<file path="src/rtl/dmem_access_ctrl_pkg.sv">
// Shared types for the data-memory access controller.
//   basic_data_t      : 32-bit data word moved between pipeline and memory
//   dmem_ctrl_state_e : controller FSM states
//   is_aligned()      : decides whether a load/store may be issued as-is
package dmem_access_ctrl_pkg;

  localparam int unsigned DATA_W = 32;
  localparam int unsigned BE_W   = 4;

  typedef logic [DATA_W-1:0] basic_data_t;

  typedef enum logic [1:0] {
    S_IDLE  = 2'd0,
    S_ISSUE = 2'd1,
    S_WAIT  = 2'd2,
    S_DONE  = 2'd3
  } dmem_ctrl_state_e;

  // Loads are always full words; stores are checked against their byte-enable shape.
  function automatic logic is_aligned(input logic            is_write,
                                      input logic [BE_W-1:0] wenable,
                                      input logic [1:0]      addr_lo);
    logic ok;
    ok = 1'b0;
    if (!is_write) begin
      ok = (addr_lo == 2'b00);
    end else begin
      case (wenable)
        4'b1111:                            ok = (addr_lo == 2'b00);
        4'b0011, 4'b1100:                   ok = !addr_lo[0];
        4'b0001, 4'b0010, 4'b0100, 4'b1000: ok = 1'b1;
        default:                            ok = 1'b0;
      endcase
    end
    return ok;
  endfunction

endpackage

</file>
<file path="src/rtl/dmem_access_ctrl_if.sv">
// Bundle of pipeline-request, memory-bus and response signals.
//   slave  : seen by the controller (takes requests, drives memory + response)
//   master : seen by the environment (pipeline stage + data memory)
interface dmem_access_ctrl_if #(
  parameter int unsigned ADDR_W = 32
);

  logic                                          reqValid;
  logic                                          reqWrite;
  logic [ADDR_W-1:0]                             reqAddr;
  logic [dmem_access_ctrl_pkg::BE_W-1:0]         reqWEnable;
  dmem_access_ctrl_pkg::basic_data_t             reqWData;
  logic                                          flush;

  logic                                          memReq;
  logic [ADDR_W-1:0]                             memAddr;
  logic [dmem_access_ctrl_pkg::BE_W-1:0]         memWEnable;
  dmem_access_ctrl_pkg::basic_data_t             memWData;
  logic                                          memAck;
  dmem_access_ctrl_pkg::basic_data_t             memRData;

  logic                                          stall;
  logic                                          respValid;
  dmem_access_ctrl_pkg::basic_data_t             respData;
  logic                                          fault;

  modport slave (
    input  reqValid, reqWrite, reqAddr, reqWEnable, reqWData, flush,
    input  memAck, memRData,
    output memReq, memAddr, memWEnable, memWData,
    output stall, respValid, respData, fault
  );

  modport master (
    output reqValid, reqWrite, reqAddr, reqWEnable, reqWData, flush,
    output memAck, memRData,
    input  memReq, memAddr, memWEnable, memWData,
    input  stall, respValid, respData, fault
  );

endinterface

</file>
<file path="src/rtl/dmem_access_ctrl_align.sv">
// Combinational alignment decode for an incoming request.
//   is_write/wenable/addr_lo : request kind, byte enables, low address bits
//   aligned                  : 1 when the request can be issued unchanged
module dmem_access_ctrl_align
  import dmem_access_ctrl_pkg::*;
(
  input  logic            is_write,
  input  logic [BE_W-1:0] wenable,
  input  logic [1:0]      addr_lo,
  output logic            aligned
);

  assign aligned = is_aligned(is_write, wenable, addr_lo);

endmodule

</file>
<file path="src/rtl/dmem_access_ctrl.sv">
// Data-memory access controller: accepts one load/store from the memory-access
// stage, issues it to data memory, waits for ack (with timeout) and returns the
// result to write-back.
//   clk, rst : clock, synchronous active-high reset
//   bus      : request / memory / response signals (slave modport)
module dmem_access_ctrl
  import dmem_access_ctrl_pkg::*;
#(
  parameter int unsigned TIMEOUT_CYCLES = 255,
  parameter int unsigned ADDR_W         = 32
) (
  input  logic                clk,
  input  logic                rst,
  dmem_access_ctrl_if.slave   bus
);

  localparam int unsigned CNT_W = (TIMEOUT_CYCLES < 1) ? 1 : $clog2(TIMEOUT_CYCLES + 1);

  dmem_ctrl_state_e  state_q, state_d;
  logic [ADDR_W-1:0] addr_q, addr_d;
  logic [BE_W-1:0]   we_q, we_d;
  basic_data_t       wdata_q, wdata_d;
  logic              write_q, write_d;
  logic              cancel_q, cancel_d;
  logic [CNT_W-1:0]  cnt_q, cnt_d;
  basic_data_t       resp_data_q, resp_data_d;
  logic              fault_q, fault_d;

  logic aligned_c;
  logic accept_c;

  dmem_access_ctrl_align u_align (
    .is_write (bus.reqWrite),
    .wenable  (bus.reqWEnable),
    .addr_lo  (bus.reqAddr[1:0]),
    .aligned  (aligned_c)
  );

  assign accept_c = (state_q == S_IDLE) && bus.reqValid && !bus.flush && aligned_c;

  // State and datapath registers
  always_ff @(posedge clk) begin
    if (rst) begin
      state_q     <= S_IDLE;
      addr_q      <= '0;
      we_q        <= '0;
      wdata_q     <= '0;
      write_q     <= 1'b0;
      cancel_q    <= 1'b0;
      cnt_q       <= '0;
      resp_data_q <= '0;
      fault_q     <= 1'b0;
    end else begin
      state_q     <= state_d;
      addr_q      <= addr_d;
      we_q        <= we_d;
      wdata_q     <= wdata_d;
      write_q     <= write_d;
      cancel_q    <= cancel_d;
      cnt_q       <= cnt_d;
      resp_data_q <= resp_data_d;
      fault_q     <= fault_d;
    end
  end

  // Next state and next datapath values
  always_comb begin
    state_d     = state_q;
    addr_d      = addr_q;
    we_d        = we_q;
    wdata_d     = wdata_q;
    write_d     = write_q;
    cancel_d    = cancel_q;
    cnt_d       = cnt_q;
    resp_data_d = resp_data_q;
    fault_d     = 1'b0;

    case (state_q)
      S_IDLE: begin
        if (accept_c) begin
          state_d  = S_ISSUE;
          addr_d   = bus.reqAddr;
          we_d     = bus.reqWrite ? bus.reqWEnable : '0;
          wdata_d  = bus.reqWrite ? bus.reqWData : '0;
          write_d  = bus.reqWrite;
          cancel_d = 1'b0;
        end else if (bus.reqValid && !bus.flush && !aligned_c) begin
          fault_d = 1'b1;
        end
      end
      S_ISSUE: begin
        state_d = S_WAIT;
        cnt_d   = '0;
        // A flushed store has already committed, so only loads get cancelled.
        if (bus.flush && !write_q) cancel_d = 1'b1;
      end
      S_WAIT: begin
        if (bus.flush && !write_q) cancel_d = 1'b1;
        if (bus.memAck) begin
          state_d     = S_DONE;
          resp_data_d = write_q ? '0 : bus.memRData;
        end else if (cnt_q == CNT_W'(TIMEOUT_CYCLES)) begin
          state_d = S_IDLE;
          fault_d = 1'b1;
        end else begin
          cnt_d = cnt_q + CNT_W'(1);
        end
      end
      S_DONE: begin
        state_d = S_IDLE;
      end
      default: begin
        state_d = S_IDLE;
      end
    endcase
  end

  // Outputs; stall must rise in the accepting cycle so the stage freezes at once.
  always_comb begin
    bus.memReq    = (state_q == S_ISSUE);
    bus.stall     = (state_q == S_ISSUE) || (state_q == S_WAIT) || accept_c;
    bus.respValid = (state_q == S_DONE) && !cancel_q;
  end

  assign bus.memAddr    = addr_q;
  assign bus.memWEnable = we_q;
  assign bus.memWData   = wdata_q;
  assign bus.respData   = resp_data_q;
  assign bus.fault      = fault_q;

endmodule
</file>
<file path="src/flat_wrapper.sv">
// flat-port wrapper written by rule: the top's interface ports become plain ports
module dmem_access_ctrl_flat import dmem_access_ctrl_pkg::*;
#(
  parameter int unsigned TIMEOUT_CYCLES = 255,
  parameter int unsigned ADDR_W         = 32
)
  (clk, rst, bus_reqValid, bus_reqWrite, bus_reqAddr, bus_reqWEnable, bus_reqWData, bus_flush, bus_memAck, bus_memRData, bus_memReq, bus_memAddr, bus_memWEnable, bus_memWData, bus_stall, bus_respValid, bus_respData, bus_fault);
  dmem_access_ctrl_if #(.ADDR_W(ADDR_W)) bus_i ();
  input  logic clk;
  input  logic rst;
  input wire logic [$bits(bus_i.reqValid)-1:0] bus_reqValid;
  input wire logic [$bits(bus_i.reqWrite)-1:0] bus_reqWrite;
  input wire logic [$bits(bus_i.reqAddr)-1:0] bus_reqAddr;
  input wire logic [$bits(bus_i.reqWEnable)-1:0] bus_reqWEnable;
  input wire logic [$bits(bus_i.reqWData)-1:0] bus_reqWData;
  input wire logic [$bits(bus_i.flush)-1:0] bus_flush;
  input wire logic [$bits(bus_i.memAck)-1:0] bus_memAck;
  input wire logic [$bits(bus_i.memRData)-1:0] bus_memRData;
  output wire logic [$bits(bus_i.memReq)-1:0] bus_memReq;
  output wire logic [$bits(bus_i.memAddr)-1:0] bus_memAddr;
  output wire logic [$bits(bus_i.memWEnable)-1:0] bus_memWEnable;
  output wire logic [$bits(bus_i.memWData)-1:0] bus_memWData;
  output wire logic [$bits(bus_i.stall)-1:0] bus_stall;
  output wire logic [$bits(bus_i.respValid)-1:0] bus_respValid;
  output wire logic [$bits(bus_i.respData)-1:0] bus_respData;
  output wire logic [$bits(bus_i.fault)-1:0] bus_fault;
  assign bus_i.reqValid = bus_reqValid;
  assign bus_i.reqWrite = bus_reqWrite;
  assign bus_i.reqAddr = bus_reqAddr;
  assign bus_i.reqWEnable = bus_reqWEnable;
  assign bus_i.reqWData = bus_reqWData;
  assign bus_i.flush = bus_flush;
  assign bus_i.memAck = bus_memAck;
  assign bus_i.memRData = bus_memRData;
  assign bus_memReq = bus_i.memReq;
  assign bus_memAddr = bus_i.memAddr;
  assign bus_memWEnable = bus_i.memWEnable;
  assign bus_memWData = bus_i.memWData;
  assign bus_stall = bus_i.stall;
  assign bus_respValid = bus_i.respValid;
  assign bus_respData = bus_i.respData;
  assign bus_fault = bus_i.fault;
  dmem_access_ctrl #(.TIMEOUT_CYCLES(TIMEOUT_CYCLES), .ADDR_W(ADDR_W)) u_core (.clk(clk), .rst(rst), .bus(bus_i));
endmodule
</file>
<file path="config.mk">
export PLATFORM = asap7
export DESIGN_NAME = dmem_access_ctrl_flat
export DESIGN_NICKNAME = d
export VERILOG_FILES = /design/src/rtl/dmem_access_ctrl_pkg.sv /design/src/rtl/dmem_access_ctrl_if.sv /design/src/rtl/dmem_access_ctrl_align.sv /design/src/rtl/dmem_access_ctrl.sv /design/src/flat_wrapper.sv
export SDC_FILE = /design/constraint.sdc
export NUM_CORES = 1
export LEC_CHECK = 0
export BUFFER_PORTS_ARGS = -buffer_cell BUFx2_ASAP7_75t_R
export CAP_MARGIN = 20
export CORE_UTILIZATION = 52
export CORNER = BC
export DETAILED_ROUTE_END_ITERATION = 10
export PLACE_DENSITY = 0.88
export SYNTH_ARGS = -nofsm -noshare
export SYNTH_HDL_FRONTEND = slang
export SYNTH_SLANG_ARGS = --single-unit
</file>
<file path="constraint.sdc">
# times in ps, capacitances in fF
create_clock -name clk -period 260 [get_ports clk]
set_input_delay 26 -clock clk [delete_from_list [all_inputs] [get_ports clk]]
set_output_delay 26 -clock clk [all_outputs]
set_load 0.5 [all_outputs]
</file>
<file path="asap7_excerpts/config.mk">
# From asap7/config.mk (excerpt)
# A value set with ?= is a default, which the design's own settings replace.
export DONT_USE_CELLS          = *x1p*_ASAP7* *xp*_ASAP7*
export DONT_USE_CELLS          += SDF* ICG*
export MIN_ROUTING_LAYER       ?= M2
export MIN_CLK_ROUTING_LAYER   ?= M4
export MAX_ROUTING_LAYER       ?= M7
</file>
<file path="asap7_excerpts/tech.lef">
# From asap7/lef/asap7_tech_1x_201209.lef (excerpt)
LAYER M2
  TYPE ROUTING ;
  DIRECTION HORIZONTAL ;
  WIDTH 0.018 ;
  PITCH 0.045 0.036 ;
END M2
LAYER M3
  TYPE ROUTING ;
  DIRECTION VERTICAL ;
  PITCH 0.036 ;
  WIDTH 0.018 ;
END M3
LAYER M4
  TYPE ROUTING ;
  DIRECTION HORIZONTAL ;
  PITCH 0.048 ;
  WIDTH 0.024 ;
END M4
LAYER M5
  TYPE ROUTING ;
  DIRECTION VERTICAL ;
  PITCH 0.048 ;
  WIDTH 0.024 ;
END M5
LAYER M6
  TYPE ROUTING ;
  DIRECTION HORIZONTAL ;
  PITCH 0.064 ;
  WIDTH 0.032 ;
END M6
LAYER M7
  TYPE ROUTING ;
  DIRECTION VERTICAL ;
  PITCH 0.064 ;
  WIDTH 0.032 ;
  TYPE ROUTING ;
  DIRECTION VERTICAL ;
END M7
# From asap7/lef/asap7sc7p5t_28_R_1x_220121a.lef (excerpt)
SITE asap7sc7p5t
  CLASS CORE ;
  SIZE 0.054 BY 0.270 ;
END asap7sc7p5t
</file>
<file path="asap7_excerpts/setRC.tcl">
# From asap7/setRC.tcl (excerpt)
# kohm/um and fF/um, for estimates until the routed wires are extracted.
set_layer_rc -layer M2 -resistance 4.62311E-02 -capacitance 1.84542E-01
set_layer_rc -layer M3 -resistance 3.63251E-02 -capacitance 1.53955E-01
set_layer_rc -layer M4 -resistance 2.03083E-02 -capacitance 1.89434E-01
set_layer_rc -layer M5 -resistance 1.93005E-02 -capacitance 1.71593E-01
set_layer_rc -layer M6 -resistance 1.18619E-02 -capacitance 1.76146E-01
set_layer_rc -layer M7 -resistance 1.25311E-02 -capacitance 1.47030E-01
set_wire_rc -signal -resistance 3.23151E-02 -capacitance 1.73323E-01
set_wire_rc -clock -resistance 5.13971E-02 -capacitance 1.44549E-01
</file>
<file path="asap7_excerpts/cells.lib">
/* Parts of the Liberty data used for synthesis and timing (excerpt, values as in the source). It
   holds, for a selection of cell families, the type with the most total area after synthesis of the
   first run. Some cells of the worst setup path after synthesis of the first run are included. Some
   of that path's arcs have their delay table, with only the index points near the path's slews and
   loads. Where several tables fit an arc's edges, the slowest sets its delay; tables that set no
   delay on this path are left out. The other tables are samples, cut to their first index points.
   Units and nominal conditions, the same in each file, are given once. Everything else is left out.
   */
/* asap7/lib/NLDM/asap7sc7p5t_INVBUF_RVT_FF_nldm_220122.lib.gz */
library (asap7sc7p5t_INVBUF_RVT_FF_nldm_211120) {
  delay_model : table_lookup;
  capacitive_load_unit (1,ff);
  leakage_power_unit : "1pW";
  time_unit : "1ps";
  voltage_unit : "1V";
  nom_temperature : 0;
  nom_voltage : 0.77;
  operating_conditions (PVT_0P77V_0C) {
    process : 1;
    temperature : 0;
    voltage : 0.77;
  }
  lu_table_template (delay_template_7x7_x1) {
    variable_1 : input_net_transition;
    variable_2 : total_output_net_capacitance;
  }
  cell (BUFx2_ASAP7_75t_R) {
    area : 0.0729;
    pin (Y) {
      direction : output;
      function : "A";
      timing () {
        related_pin : "A";
        timing_sense : positive_unate;
        timing_type : combinational;
        cell_fall (delay_template_7x7_x1) {
          index_1 ("5, 10, 20");
          index_2 ("5.76, 11.52");
          values ( \
            "19.421, 26.363", \
            "21.0313, 27.9712", \
            "24.1683, 31.066" \
          );
        }
      }
    }
    pin (A) {
      direction : input;
      capacitance : 0.577042;
    }
  }
  cell (BUFx3_ASAP7_75t_R) {
    area : 0.08748;
    pin (Y) {
      direction : output;
      function : "A";
      timing () {
        related_pin : "A";
        timing_sense : positive_unate;
        timing_type : combinational;
        cell_fall (delay_template_7x7_x1) {
          index_1 ("5, 10");
          index_2 ("2.88, 5.76, 11.52");
          values ( \
            "13.7857, 16.5021, 21.2998", \
            "15.4008, 18.1104, 22.91" \
          );
        }
      }
    }
    pin (A) {
      direction : input;
      capacitance : 0.693513;
    }
  }
  cell (INVx1_ASAP7_75t_R) {
    area : 0.04374;
    leakage_power () {
      value : 32.6162;
    }
    pin (Y) {
      direction : output;
      function : "!A";
    }
    pin (A) {
      direction : input;
      capacitance : 0.683716;
    }
  }
}
/* asap7/lib/NLDM/asap7sc7p5t_OA_RVT_FF_nldm_211120.lib.gz */
library (asap7sc7p5t_OA_RVT_FF_nldm_211120) {
  lu_table_template (delay_template_7x7_x1) {
    variable_1 : input_net_transition;
    variable_2 : total_output_net_capacitance;
  }
  cell (OA211x2_ASAP7_75t_R) {
    area : 0.11664;
    leakage_power () {
      value : 109.87;
    }
    pin (Y) {
      direction : output;
      function : "(A1 * B * C) + (A2 * B * C)";
      timing () {
        related_pin : "C";
        timing_sense : positive_unate;
        timing_type : combinational;
        when : "(A1 * A2 * B)";
        cell_fall (delay_template_7x7_x1) {
          index_1 ("10, 20");
          index_2 ("1.44, 2.88, 5.76");
          values ( \
            "28.6706, 31.5883, 36.2155", \
            "31.9513, 34.8739, 39.486" \
          );
        }
      }
    }
    pin (A1) {
      direction : input;
      capacitance : 0.541166;
    }
    pin (A2) {
      direction : input;
      capacitance : 0.570419;
    }
    pin (B) {
      direction : input;
      capacitance : 0.437017;
    }
    pin (C) {
      direction : input;
      capacitance : 0.447261;
    }
  }
}
/* asap7/lib/NLDM/asap7sc7p5t_SIMPLE_RVT_FF_nldm_211120.lib.gz */
library (asap7sc7p5t_SIMPLE_RVT_FF_nldm_250407) {
  lu_table_template (delay_template_7x7) {
    variable_1 : input_net_transition;
    variable_2 : total_output_net_capacitance;
  }
  cell (AND4x1_ASAP7_75t_R) {
    area : 0.10206;
    pin (Y) {
      direction : output;
      function : "(A * B * C * D)";
      timing () {
        related_pin : "B";
        timing_sense : positive_unate;
        timing_type : combinational;
        cell_fall (delay_template_7x7) {
          index_1 ("10, 20, 40");
          index_2 ("1.44, 2.88");
          values ( \
            "14.5908, 18.1059", \
            "17.3641, 20.9153", \
            "21.1064, 24.7269" \
          );
        }
      }
    }
    pin (A) {
      direction : input;
      capacitance : 0.65759;
    }
    pin (B) {
      direction : input;
      capacitance : 0.613859;
    }
    pin (C) {
      direction : input;
      capacitance : 0.612111;
    }
    pin (D) {
      direction : input;
      capacitance : 0.630056;
    }
  }
  cell (OR3x1_ASAP7_75t_R) {
    area : 0.08748;
    pin (Y) {
      direction : output;
      function : "(A) + (B) + (C)";
      timing () {
        related_pin : "A";
        timing_sense : positive_unate;
        timing_type : combinational;
        cell_fall (delay_template_7x7) {
          index_1 ("5, 10, 20");
          index_2 ("0.72, 1.44");
          values ( \
            "17.9991, 20.5635", \
            "19.2306, 21.7854", \
            "22.079, 24.6317" \
          );
        }
      }
      timing () {
        related_pin : "C";
        timing_sense : positive_unate;
        timing_type : combinational;
        cell_fall (delay_template_7x7) {
          index_1 ("10, 20, 40");
          index_2 ("0.72, 1.44");
          values ( \
            "20.6325, 23.1986", \
            "22.3352, 24.8895", \
            "24.8863, 27.5249" \
          );
        }
      }
    }
    pin (A) {
      direction : input;
      capacitance : 0.653695;
    }
    pin (B) {
      direction : input;
      capacitance : 0.613187;
    }
    pin (C) {
      direction : input;
      capacitance : 0.646268;
    }
  }
}
/* asap7/lib/NLDM/asap7sc7p5t_SEQ_RVT_FF_nldm_220123.lib */
library (asap7sc7p5t_SEQ_RVT_FF_nldm_220123) {
  lu_table_template (delay_template_7x7) {
    variable_1 : input_net_transition;
    variable_2 : total_output_net_capacitance;
  }
  power_lut_template (passive_power_template_7x1) {
    variable_1 : input_transition_time;
  }
  cell (DFFHQNx1_ASAP7_75t_R) {
    area : 0.2916;
    leakage_power () {
      value : 150.698;
    }
    pin (QN) {
      direction : output;
      function : "IQN";
      timing () {
        related_pin : "CLK";
        timing_sense : non_unate;
        timing_type : rising_edge;
        cell_fall (delay_template_7x7) {
          index_1 ("5, 10, 20");
          index_2 ("2.88, 5.76, 11.52");
          values ( \
            "41.5655, 50.4255, 65.2031", \
            "43.095, 51.954, 66.7169", \
            "45.8049, 54.6668, 69.46" \
          );
        }
      }
    }
    pin (CLK) {
      direction : input;
      capacitance : 0.52201;
      internal_power () {
        when : "(!D * !QN)";
        fall_power (passive_power_template_7x1) {
          index_1 ("5, 10, 20");
          values ( \
            "0.729938, 0.724046, 0.718802" \
          );
        }
      }
    }
    pin (D) {
      direction : input;
      capacitance : 0.62135;
    }
    ff (IQN,IQNN) {
      clocked_on : "CLK";
      next_state : "!D";
    }
  }
}
</file>
* Word-level counts from Yosys, hierarchy flattened
Cells that the tools add are included.
** Word-level totals
- Flip-flop bits (word level) :: 113
- Input bits :: 106
- Output and inout bits :: 104
- Word-level logic and storage cells :: 72
** Cells by class
- Add/subtract/negate cells :: 1
- Equal/unequal tests :: 16
- Muxes and demuxes :: 20
- Reductions and logical operators :: 26
** Operators by type and width (count)
- $mux 32 :: 2
- $mux 8 :: 2
- $pmux 8 s2 :: 1
- $eq 4x4->1 const B :: 3
- $add 8x1->8 const B :: 1
- $eq 4x2->1 const B :: 2
- $eq 8x8->1 const B :: 1
- $pmux 2 s4 :: 1
- $logic_and 1x1->1 :: 7
- $mux 1 :: 7
- $mux 2 :: 3
- $reduce_and 2->1 :: 3
- $reduce_and 3->1 :: 2
- $logic_not 1->1 :: 5
- $eq 2x2->1 const B :: 2
- $eq 4x1->1 const B :: 1
- $eq 4x3->1 const B :: 1
- $logic_not 2->1 :: 2
- $mux 4 :: 1
- $ne 2x1->1 const B :: 2
- $ne 2x2->1 const B :: 2
- $pmux 1 s2 :: 2
- $reduce_bool 2->1 :: 2
- $reduce_or 2->1 :: 2
- 5 further kinds :: 6

* Longest topological paths before layout
Gate-level depths: netlist of the first run.
- Depth in word-level cells :: 9
- Mapped depth :: 7
- Gate-level depth less buffers :: 5

* Cells and area by module
A second synthesis of the first run with hierarchy kept.
** Unflattened totals
- Cells, all modules :: 577
- Area, all modules :: 72.069 um^2
** Modules (own cells, without submodules)
- dmem_access_ctrl :: times used 1, cells an instance 558, area an instance 70.276 um^2, seq. area each 32.951 um^2
- dmem_access_ctrl_align :: times used 1, cells an instance 19, area an instance 1.793 um^2, seq. area each 0.000 um^2

* Least setup slack after synthesis of the first run
OpenSTA, ideal clock, no wires.
- Path type :: register to output
- From :: register u_core.state_q[0]
- To :: output bus_stall
- Arrival time :: 182.8 ps
- Required time :: 234.0 ps
- Setup slack :: 51.2 ps
- Cell stages (with the launch flop) :: 7
- Buffers on the path :: 2
- Cells stage by stage :: DFFHQNx1 -> AND4x1 -> OA211x2 -> BUFx3 -> BUFx2 -> OR3x1 -> OR3x1
** Between the ends
- Cells in the longest elaborated chain, start to end :: 5
- Elaborated cells on any way between the ends :: 8
- Classes of those cells :: eq/ne (2); reduce/logical (6)
** RTL lines
- start: declaration :: line dmem_access_ctrl.sv:19 : dmem_ctrl_state_e state_q, state_d;
- start signal: assignment :: line dmem_access_ctrl.sv:54 : state_q <= state_d;
- $logic_not 2->1 :: line dmem_access_ctrl.sv:39 : assign accept_c = (state_q == S_IDLE) && bus.reqValid && !bus.flush && aligned_c;
- $logic_and 1x1->1 (3 in a row) :: line dmem_access_ctrl.sv:39
- $logic_or 1x1->1 (*) :: line dmem_access_ctrl.sv:121 : bus.stall = (state_q == S_ISSUE) || (state_q == S_WAIT) || accept_c;
- end: declaration :: line flat_wrapper.sv:23 : output wire logic [$bits(bus_i.stall)-1:0] bus_stall;
Every way passes the cells marked *; elsewhere a longest branch is shown, timed or not.

* Final worst setup path of the first run
- From :: register u_core.state_q[1]
- To :: output bus_stall
Same word-level chain as after synthesis.

* The excerpt's cells in the synthesized netlist of the first run
** Instances and area
- DFFHQNx1 :: count 113, total area 32.951 um^2
- INVx1 :: count 136, total area 5.949 um^2
- OA211x2 :: count 40, total area 4.666 um^2
- BUFx2 :: count 52, total area 3.791 um^2
- OR3x1 :: count 25, total area 2.187 um^2
- BUFx3 :: count 7, total area 0.612 um^2
- AND4x1 :: count 3, total area 0.306 um^2
- other types (18) :: count 269, total area 27.498 um^2
- all cells :: count 645, total area 77.959 um^2

* Worst setup path after synthesis of the first run, arc by arc
OpenSTA, ideal clock, no wires.
** Launch
- Path type :: register to output
- Launch clock arrival :: 0.0 ps
** Arcs
- DFFHQNx1 :: arc CLK->QN, edges rise->fall, input slew 0.0 ps, load capacitance 5.11 fF, cell delay 46.9 ps, arrival at the output 46.9 ps
- AND4x1 :: arc B->Y, edges fall->fall, input slew 35.2 ps, load capacitance 2.20 fF, cell delay 22.1 ps, arrival at the output 69.0 ps
- OA211x2 :: arc C->Y, edges fall->fall, input slew 13.6 ps, load capacitance 0.69 fF, cell delay 28.3 ps, arrival at the output 97.3 ps
- BUFx3 :: arc A->Y, edges fall->fall, input slew 9.4 ps, load capacitance 6.93 fF, cell delay 18.9 ps, arrival at the output 116.2 ps
- BUFx2 :: arc A->Y, edges fall->fall, input slew 14.6 ps, load capacitance 6.18 fF, cell delay 23.0 ps, arrival at the output 139.2 ps
- OR3x1 :: arc A->Y, edges fall->fall, input slew 18.3 ps, load capacitance 1.26 fF, cell delay 23.5 ps, arrival at the output 162.7 ps
- OR3x1 :: arc C->Y, edges fall->fall, input slew 11.3 ps, load capacitance 0.50 fF, cell delay 20.1 ps, arrival at the output 182.8 ps
** At the end point
- Arrival time :: 182.8 ps
- Required time :: 234.0 ps
- Setup slack :: 51.2 ps

==> results_dict.tcl, run 1 <==
set metrics [dict create \
    status "completed" \
    row_count 45 \
    synth_xor_area_share_pct 0.206 \
    fmax_ghz 4.06 \
    rsz0062_at_grt "false" \
    syn-num-nets 751 \
    power.density_nw_per_um2 16000 \
    hpwlAfterDp_um 1310 \
    fin_crit_ps 247 \
    synth_cell_types 25 \
    synth_compound_area_share_pct 18.4 \
    pin_count 210 \
    slew_violations 0 \
    worst_pin_slew_ps 107 \
    die_x_um 14.2 \
    critPathArrivalTime_ps 221 \
    ys_seq_area_share_pct 42.3 \
    yosysWarnings 1 \
    crit_fanout 5 \
    h-tree-depth 4 \
    maxCapViolations 0 \
    clkTransAtPathRegs_ps 10 \
    avgSynthCellArea_sq_um 0.121 \
    vias 7531 \
    port_buffers 209 \
    start_util_pct 52.6 \
    cts_buffer_depth 2 \
    synthAdderAreaFrac_pct 0 \
    swShare_pct 22.0 \
    ys_top_cells_by_area "DFFHQNx1 (42%), INVx1 (7.6%), OA211x2 (6.0%)" \
    power_leakage_nw 76.3 \
    ir_drop_uv 5780 \
    synth_top_area_share_pct 42.3 \
    synth_cells 645 \
    drc 0 \
    holdPathStages 4 \
    min_path_type "in -> reg" \
    slew_headroom_pct 66.7 \
    intPower_w 0.00140 \
    period_share_pct 94.8 \
    final_nets 1113 \
    drive_above_1_share_pct 51.4 \
    fill_cells 609 \
    coreArea_sq_um 148 \
    die_h_um 14.2 \
    p_clk_share_pct 48.5 \
    cts_inserted_buffers 17 \
    power_switching_w 0.000395 \
    holdWs_ps 2.13 \
    place.gp.congestion 0.585 \
    wl_per_cell_um 2.01 \
    start_kind "register" \
    syn-cell-area_sq_um 78.0 \
    root_buffer "BUFx4" \
    clk_latency_ps 61 \
    groute.usage.overall_pct 13.2 \
    drtIter0Drc 257 \
    grt_overflow 0 \
    finalHoldViolCount 0 \
    crit_required_ps 234 \
    skew_ps 2.89 \
    setup_viol 0 \
    grt_max_degree 56 \
    seq_power_share_pct 38.6 \
    ant_nets 0 \
    grt_pass1_vias 7169 \
    setup-tns-final_ps 0 \
    p_comb_share_pct 12.9 \
    layout-area-overhead-vs-synth_pct 43.6 \
    antenna_cells 0 \
    fin_ws_ps 13.4 \
    clock-sinks 113 \
    synth_comb_area_leader "simple AND/OR/NAND/NOR gates" \
    tritoncts "built" \
    worstSetupPathType "reg -> out" \
    wl_um 2230 \
    synth_top_area_cell "DFFHQNx1" \
    ys_ff_latch 113 \
    synth-simple-area-share_pct 25.7 \
    first_pass_iters 4 \
    dp_slack_ps 28.0 \
    critPathCaptureType "output pin" \
    grt_pass1_wl_um 3390 \
    via_per_inst 6.78 \
    die-area_sq_um 203 \
    ff2ff_path_depth 6 \
]
## cells in the mapped netlist
library cell / number
INVx1: 136
DFFHQNx1: 113
BUFx2: 52
OA211x2: 40
AND3x1: 39
OAI21x1: 39
NOR2x1: 37
OR5x1: 37
OR4x1: 35
OA21x2: 34
OR3x1: 25
NAND2x1: 20
AND2x2: 9
BUFx3: 7
AO21x1: 5
AOI21x1: 4
AND4x1: 3
AO32x1: 2
OR2x2: 2
AO221x1: 1
AOI211x1: 1
AOI221x1: 1
BUFx4f: 1
NOR3x2: 1
XNOR2x2: 1
## registers in the layout (all words and copies together) (netlist names)
name,count
u_core.cancel_q,1
u_core.bus.memWData,32
u_core.bus.respData,32
u_core.cnt_q,8
u_core.bus.memWEnable,4
u_core.bus.memAddr,32
u_core.bus.fault,1
u_core.state_q,2
u_core.write_q,1
## worst paths after layout
path	startpoint	end	slack, ps
min	bus_memRData[31]	u_core.bus.respData[31]	2
max	u_core.state_q[1]	bus_stall	13
max reg2reg	u_core.state_q[1]	u_core.bus.memWData[23]	37
min reg2reg	u_core.cnt_q[7]	u_core.cnt_q[7]	41
## worst max-delay path, cell delays in order, from the launching register on
cell	delay [ps]
DFFHQNx1	43
AND4x1	32
AND3x1	35
OR3x1	21
OR3x1	14
BUFx2	12
## routing by layer
layer,vias up,global-route usage [%],wire (um)
M2,3766,26.3,666
M1,2901,-,-
M3,696,26.9,1100
M5,0,6.27,153
M4,168,5.35,310
M6,0,0,0
M7,-,0,0
## placed cells by master, fill, tap and decap left out, drive strengths merged
| cell | n |
|---|---|
| AND2 | 9 |
| AND3 | 39 |
| AND4 | 3 |
| AO21 | 5 |
| AO221 | 1 |
| AO32 | 2 |
| AOI21 | 4 |
| AOI211 | 1 |
| AOI221 | 1 |
| BUF | 430 |
| DFFHQN | 113 |
| INV | 141 |
| NAND2 | 20 |
| NOR2 | 37 |
| NOR3 | 1 |
| OA21 | 34 |
| OA211 | 40 |
| OAI21 | 39 |
| OR2 | 2 |
| OR3 | 25 |
| OR4 | 35 |
| OR5 | 37 |
| XNOR2 | 1 |
## power by group through the flow
stage | clock network (W) | logic [W] | registers (W)
final | 0.000871 | 0.000231 | 0.000694
after global routing | 0.000897 | 0.000239 | 0.000694
after CTS | 0.000872 | 0.000223 | 0.000693
after detailed placement | 0 | 0.000168 | 0.000712
after global placement | 0 | 0.000167 | 0.000712
after floorplan | 0 | 0.000105 | 0.000710
## metrics by stage
step	std cells	utilization (%)	total power (W)	area, sq um
finish	1110	75.5	0.00180	112
global route	1110	75.5	0.00183	112
CTS	1103	75.2	0.00179	111
detailed placement	905	63.1	0.000880	93.6
global placement	905	63.1	0.000879	93.6
floorplan	645	-	0.000815	78.0
## final cells by class
| cell class | instances | area [sq um] | area share, % |
|---|---|---|---|
| multi-input combinational | 336 | 34.6 | 30.9 |
| clock buffer | 27 | 5.39 | 4.82 |
| timing repair buffer | 403 | 30.1 | 26.9 |
| tap | 90 | 2.62 | 2.34 |
| sequential | 113 | 33.0 | 29.4 |
| inverter | 136 | 5.95 | 5.31 |
| clock inverter | 5 | 0.365 | 0.326 |
## kinds of logic after synthesis
logic type | after synthesis
AND/OR/NAND/NOR | 208
buffers and inverters | 196
AO/OA/AOI/OAI | 127
flip-flops | 113
XOR/XNOR | 1
## repair_timing
action / CTS / global route
hold buffers: 165 / 7
setup buffers: 1 / 0
pin swaps: 1 / 0
hold endpoints to repair: 105 / 7
gates resized for setup: 0 / 1
endpoints found under the setup margin: 1 / 1
Note: power is estimated with default switching activity, not from simulation.
==> inputs of run 2 (changes only) <==
Settings changed: CELL_PAD_IN_SITES_DETAIL_PLACEMENT from default to 0, CELL_PAD_IN_SITES_GLOBAL_PLACEMENT from default to 1, CORE_UTILIZATION 52 to 39.
==> run 2 against run 1 <==
Net effect:
- sequential share of layout area is 0.36 points lower
- critical endpoint unchanged
- critical path type unchanged
- clock skew up 0.44 ps
- highest routed layer unchanged
- die area increased by 28%
==> results_dict.tcl, run 2 (same netlist as run 1, synthesis figures left out) <==
set metrics [dict create \
    skew_ps 3.34 \
    coreArea_sq_um 198 \
    fmax_ghz 3.91 \
    grt_pass1_wl_um 3340 \
    worst_pin_slew_ps 95.5 \
    antenna_cells 0 \
    hpwlAfterDp_um 1360 \
    wl_um 2150 \
    h-tree-depth 4 \
    dp_slack_ps 32.6 \
    drive_above_1_share_pct 51.8 \
    grt_max_degree 60 \
    pin_count 210 \
    worstSetupPathType "reg -> out" \
    fin_ws_ps 4.47 \
    maxCapViolations 0 \
    status "completed" \
    wl_per_cell_um 1.90 \
    final_nets 1120 \
    die_x_um 16.1 \
    setup_viol 0 \
    drc 0 \
    tritoncts "built" \
    first_pass_iters 4 \
    cts_inserted_buffers 17 \
    power.density_nw_per_um2 16100 \
    drtIter0Drc 201 \
    start_util_pct 39.4 \
    place.gp.congestion 0.541 \
    clock-sinks 113 \
    power_leakage_nw 77.5 \
    ir_drop_uv 6410 \
    via_per_inst 6.50 \
    grt_overflow 0 \
    grt_pass1_vias 6935 \
    critPathArrivalTime_ps 230 \
    vias 7346 \
    clkTransAtPathRegs_ps 11 \
    layout_commonest_cell "BUFx2" \
    die_h_um 16.1 \
    layout-area-overhead-vs-synth_pct 45.4 \
    crit_fanout 4 \
    clk_latency_ps 61 \
    critPathCaptureType "output pin" \
    die-area_sq_um 260 \
    cts_buffer_depth 2 \
    final_core_util_pct 57.3 \
    groute.usage.overall_pct 9.80 \
    slew_violations 0 \
    port_buffers 209 \
    period_share_pct 98.3 \
    fin_crit_ps 256 \
    finalHoldViolCount 0 \
    rsz0062_at_grt "true" \
    ant_nets 0 \
    crit_required_ps 234 \
    root_buffer "BUFx4" \
    row_count 52 \
    start_kind "register" \
    layout_common_cells "BUFx2 (386), INVx1 (136), DFFHQNx1 (113)" \
    slew_headroom_pct 70.1 \
    min_path_type "in -> reg" \
]
run 2: cell types whose count changed in the layout (fill, tap and decap cells not counted):
cell / change
BUFx12: -1
BUFx24: +1
BUFx3: +4
BUFx2: +4
AND4x1: -1
BUFx6f: -3
BUFx12f: +2
INVx3: -2
BUFx4f: -1
INVx5: +1
AND4x2: +1
BUFx4: +2
run 2: critical path: stages (launching register included):
cell and delay [ps]:
DFFHQNx1 38, AND4x2 20, OA211x2 34, BUFx12f 15
OR3x1 25, OR3x1 23, BUFx3 13
run 2: layer usage:
layer | track usage, % | routed length, um | vias up
M1 | - | - | 2915
M2 | 22.0 | 818 | 3793
M3 | 18.4 | 991 | 523
M4 | 4.17 | 232 | 115
M5 | 3.61 | 103 | 0
M6 | 0 | 0 | 0
M7 | 0 | 0 | -
run 2: worst paths after layout:
path	startpoint	end	slack (ps)	cells after the start
setup / recovery	u_core.state_q[0]	bus_stall	4	6
hold / removal	bus_memRData[4]	u_core.bus.respData[4]	2	4
setup reg to reg	u_core.state_q[0]	u_core.cancel_q	34	7
hold reg to reg	u_core.cnt_q[7]	u_core.cnt_q[7]	41	1
run 2: stage by stage:
step / instance area [sq um] / power, W / TNS (ps) / hold slack [ps] / cells
after CTS: 113 / 0.00183 / 0 / 0.143 / 1121
after global placement: 93.7 / 0.000880 / 0 / 40.1 / 917
after global routing: 113 / 0.00186 / -4.37 / 0.0413 / 1131
final: 113 / 0.00182 / 0 / 2.19 / 1131
after floorplan: 78.0 / 0.000815 / 0 / 30.7 / 645
after detailed placement: 93.7 / 0.000880 / 0 / 40.2 / 917
run 2: repair_timing:
action / CTS / global route
hold buffers: 168 / 7
hold endpoints to repair: 105 / 7
pin swaps: 2 / 4
gates cloned: 1 / 1
setup endpoints to repair: 1 / 1
setup buffers: 3 / 2
resized for setup: 6 / 1
run 2: cell type report:
class	count	area, sq um
fill	994	84.5
multi-input combinational	336	34.6
tap	104	3.03
timing repair buffer	410	30.9
clock inverter	4	0.321
sequential	113	33.0
clock buffer	28	5.63
inverter	136	5.95
run 2: power breakdown:
part	switching (W)	internal, W	total (W)
logic	0.0000969	0.000133	0.000230
registers	0.00000839	0.000684	0.000693
clock network	0.000292	0.000609	0.000901
==> inputs of run 3 (changes only) <==
Settings changed: HOLD_SLACK_MARGIN from default to 12.0, PLACE_DENSITY 0.88 to default, PLACE_DENSITY_LB_ADDON from default to 0.05.
==> run 3 against run 2 <==
Net effect:
- global-route usage fell by 0.11 points
- sequential power barely moved
- combinational power rose by 14%
- maximum frequency rose by 0.14%
- first-iteration DRC count fell by 28%
- hold slack improved by 13 ps
- clock power fell by 7.1%
- die area did not move
- critical endpoint unchanged
- sequential cell count did not move
==> results_dict.tcl, run 3 (same netlist as run 1, synthesis figures left out) <==
set metrics [dict create \
    critPathArrivalTime_ps 229 \
    layout_commonest_cell "BUFx2" \
    dp_cells 916 \
    status "completed" \
    rsz0062_at_grt "true" \
    cts_inserted_buffers 17 \
    via_per_inst 6.21 \
    die_x_um 16.1 \
    start_util_pct 39.4 \
    worstSetupPathType "reg -> out" \
    place.gp.congestion 0.556 \
    m3_length_um 1040 \
    grt_overflow 0 \
    cts_buffer_depth 2 \
    clk_latency_ps 60 \
    wl_per_cell_um 1.76 \
    critPathCaptureType "output pin" \
    hpwlAfterDp_um 1380 \
    grt_pass1_vias 7183 \
    drive_above_1_share_pct 56.2 \
    layout_common_cells "BUFx2 (488), INVx1 (136), DFFHQNx1 (113)" \
    die-area_sq_um 260 \
    holdWs_ps 14.8 \
    design_area_sq_um 121 \
    vias 7651 \
    slew_headroom_pct 63.7 \
    hp-start "bus_memRData[26]" \
    fin_cells 1233 \
    regToRegEndpoint "u_core.bus.memAddr[20]" \
    finalHoldViolCount 0 \
    pin_count 210 \
    crit_fanout 4 \
    setup_viol 0 \
    power_leakage_nw 83.6 \
    worst_pin_slew_ps 116 \
    final_nets 1225 \
    row_count 52 \
    skew_ps 3.49 \
    period_share_pct 98.1 \
    dr_wl_m4_um 177 \
    post_dp_cell_area_sq_um 93.7 \
    h-tree-depth 4 \
    antenna_cells 0 \
    tritoncts "built" \
    ir_drop_uv 5130 \
    die_h_um 16.1 \
    fmax_ghz 3.92 \
    root_buffer "BUFx4" \
    ff2ff_path_depth 7 \
    holdPathStages 5 \
    hold_end "u_core.bus.respData[26]" \
    ant_nets 0 \
    layout-area-overhead-vs-synth_pct 55.1 \
    min_path_type "in -> reg" \
    coreArea_sq_um 198 \
    crit_required_ps 234 \
    drtIter0Drc 145 \
    reg2reg_from "u_core.state_q[1]" \
    start_kind "register" \
    fin_crit_ps 255 \
    groute.usage.overall_pct 9.69 \
    slew_violations 0 \
    first_pass_iters 5 \
    grt_max_degree 70 \
    routedLengthm2_um 875 \
    r2r_slack_ps 24 \
    finalPower_w 0.00179 \
    power.density_nw_per_um2 14800 \
    clock-sinks 113 \
    drc 0 \
    grt_pass1_wl_um 3330 \
    clkTransAtPathRegs_ps 10 \
    port_buffers 209 \
    wl_um 2170 \
    maxCapViolations 0 \
]
run 3: cell count changes in the layout (fill, tap and decap cells not counted), sizes merged:
cell  change
BUF     +105
INV       -3
run 3: cell type report:
cell class,instances,area (sq um)
Fill cell,1099,77.0
Tap cell,104,3.03
Clock inverter,1,0.0729
Sequential cell,113,33.0
Inverter,136,5.95
Timing Repair Buffer,515,38.8
Clock buffer,28,5.35
Multi-Input combinational cell,336,34.8
run 3: timing repair:
| action | CTS | global route |
|---|---|---|
| setup buffers | 2 | 5 |
| hold endpoints to repair | 110 | 43 |
| pin swaps | 1 | 4 |
| gates cloned | 1 | 2 |
| gates resized for setup | 9 | 3 |
| hold buffers | 192 | 86 |
| endpoints found under the setup margin | 1 | 1 |
run 3: worst max-delay path by stage:
stage / startpoint / to / depth (start not counted)
floorplan: u_core.state_q[0] / bus_stall / 6
detailed placement: bus_reqWEnable[1] / bus_stall / 8
global placement: bus_reqWEnable[1] / bus_stall / 8
global route: u_core.state_q[1] / bus_stall / 6
finish: u_core.state_q[1] / bus_stall / 6
CTS: u_core.state_q[0] / bus_stall / 6
run 3: per-stage QoR:
| stage | worst slack, ps | setup TNS (ps) | util, % |
|---|---|---|---|
| after detailed placement | 23.9 | 0 | 47.3 |
| after floorplan | 51.2 | 0 | - |
| final | 4.83 | 0 | 61.1 |
| after global placement | 25.9 | 0 | 47.3 |
| after CTS | 1.21 | 0 | 57.5 |
| after global routing | -3.25 | -3.25 | 61.1 |
run 3: where the power goes:
| group | switching, W | internal, W |
|---|---|---|
| clock | 0.000272 | 0.000565 |
| combinational | 0.000105 | 0.000157 |
| sequential | 0.00000722 | 0.000685 |
run 3: worst max-delay path: stages (launching register included):
cell,delay [ps]
DFFHQNx1,37
AND4x2,21
OA211x2,37
BUFx12f,16
OR3x1,22
OR3x1,21
BUFx3,12
run 3: per-layer routing:
| layer | global-route usage, % | share of wire (%) |
|---|---|---|
| M2 | 22.0 | 40 |
| M3 | 18.7 | 48 |
| M4 | 3.71 | 8.2 |
| M5 | 3.02 | 3.8 |
| M6 | 0 | 0 |
| M7 | 0 | 0 |
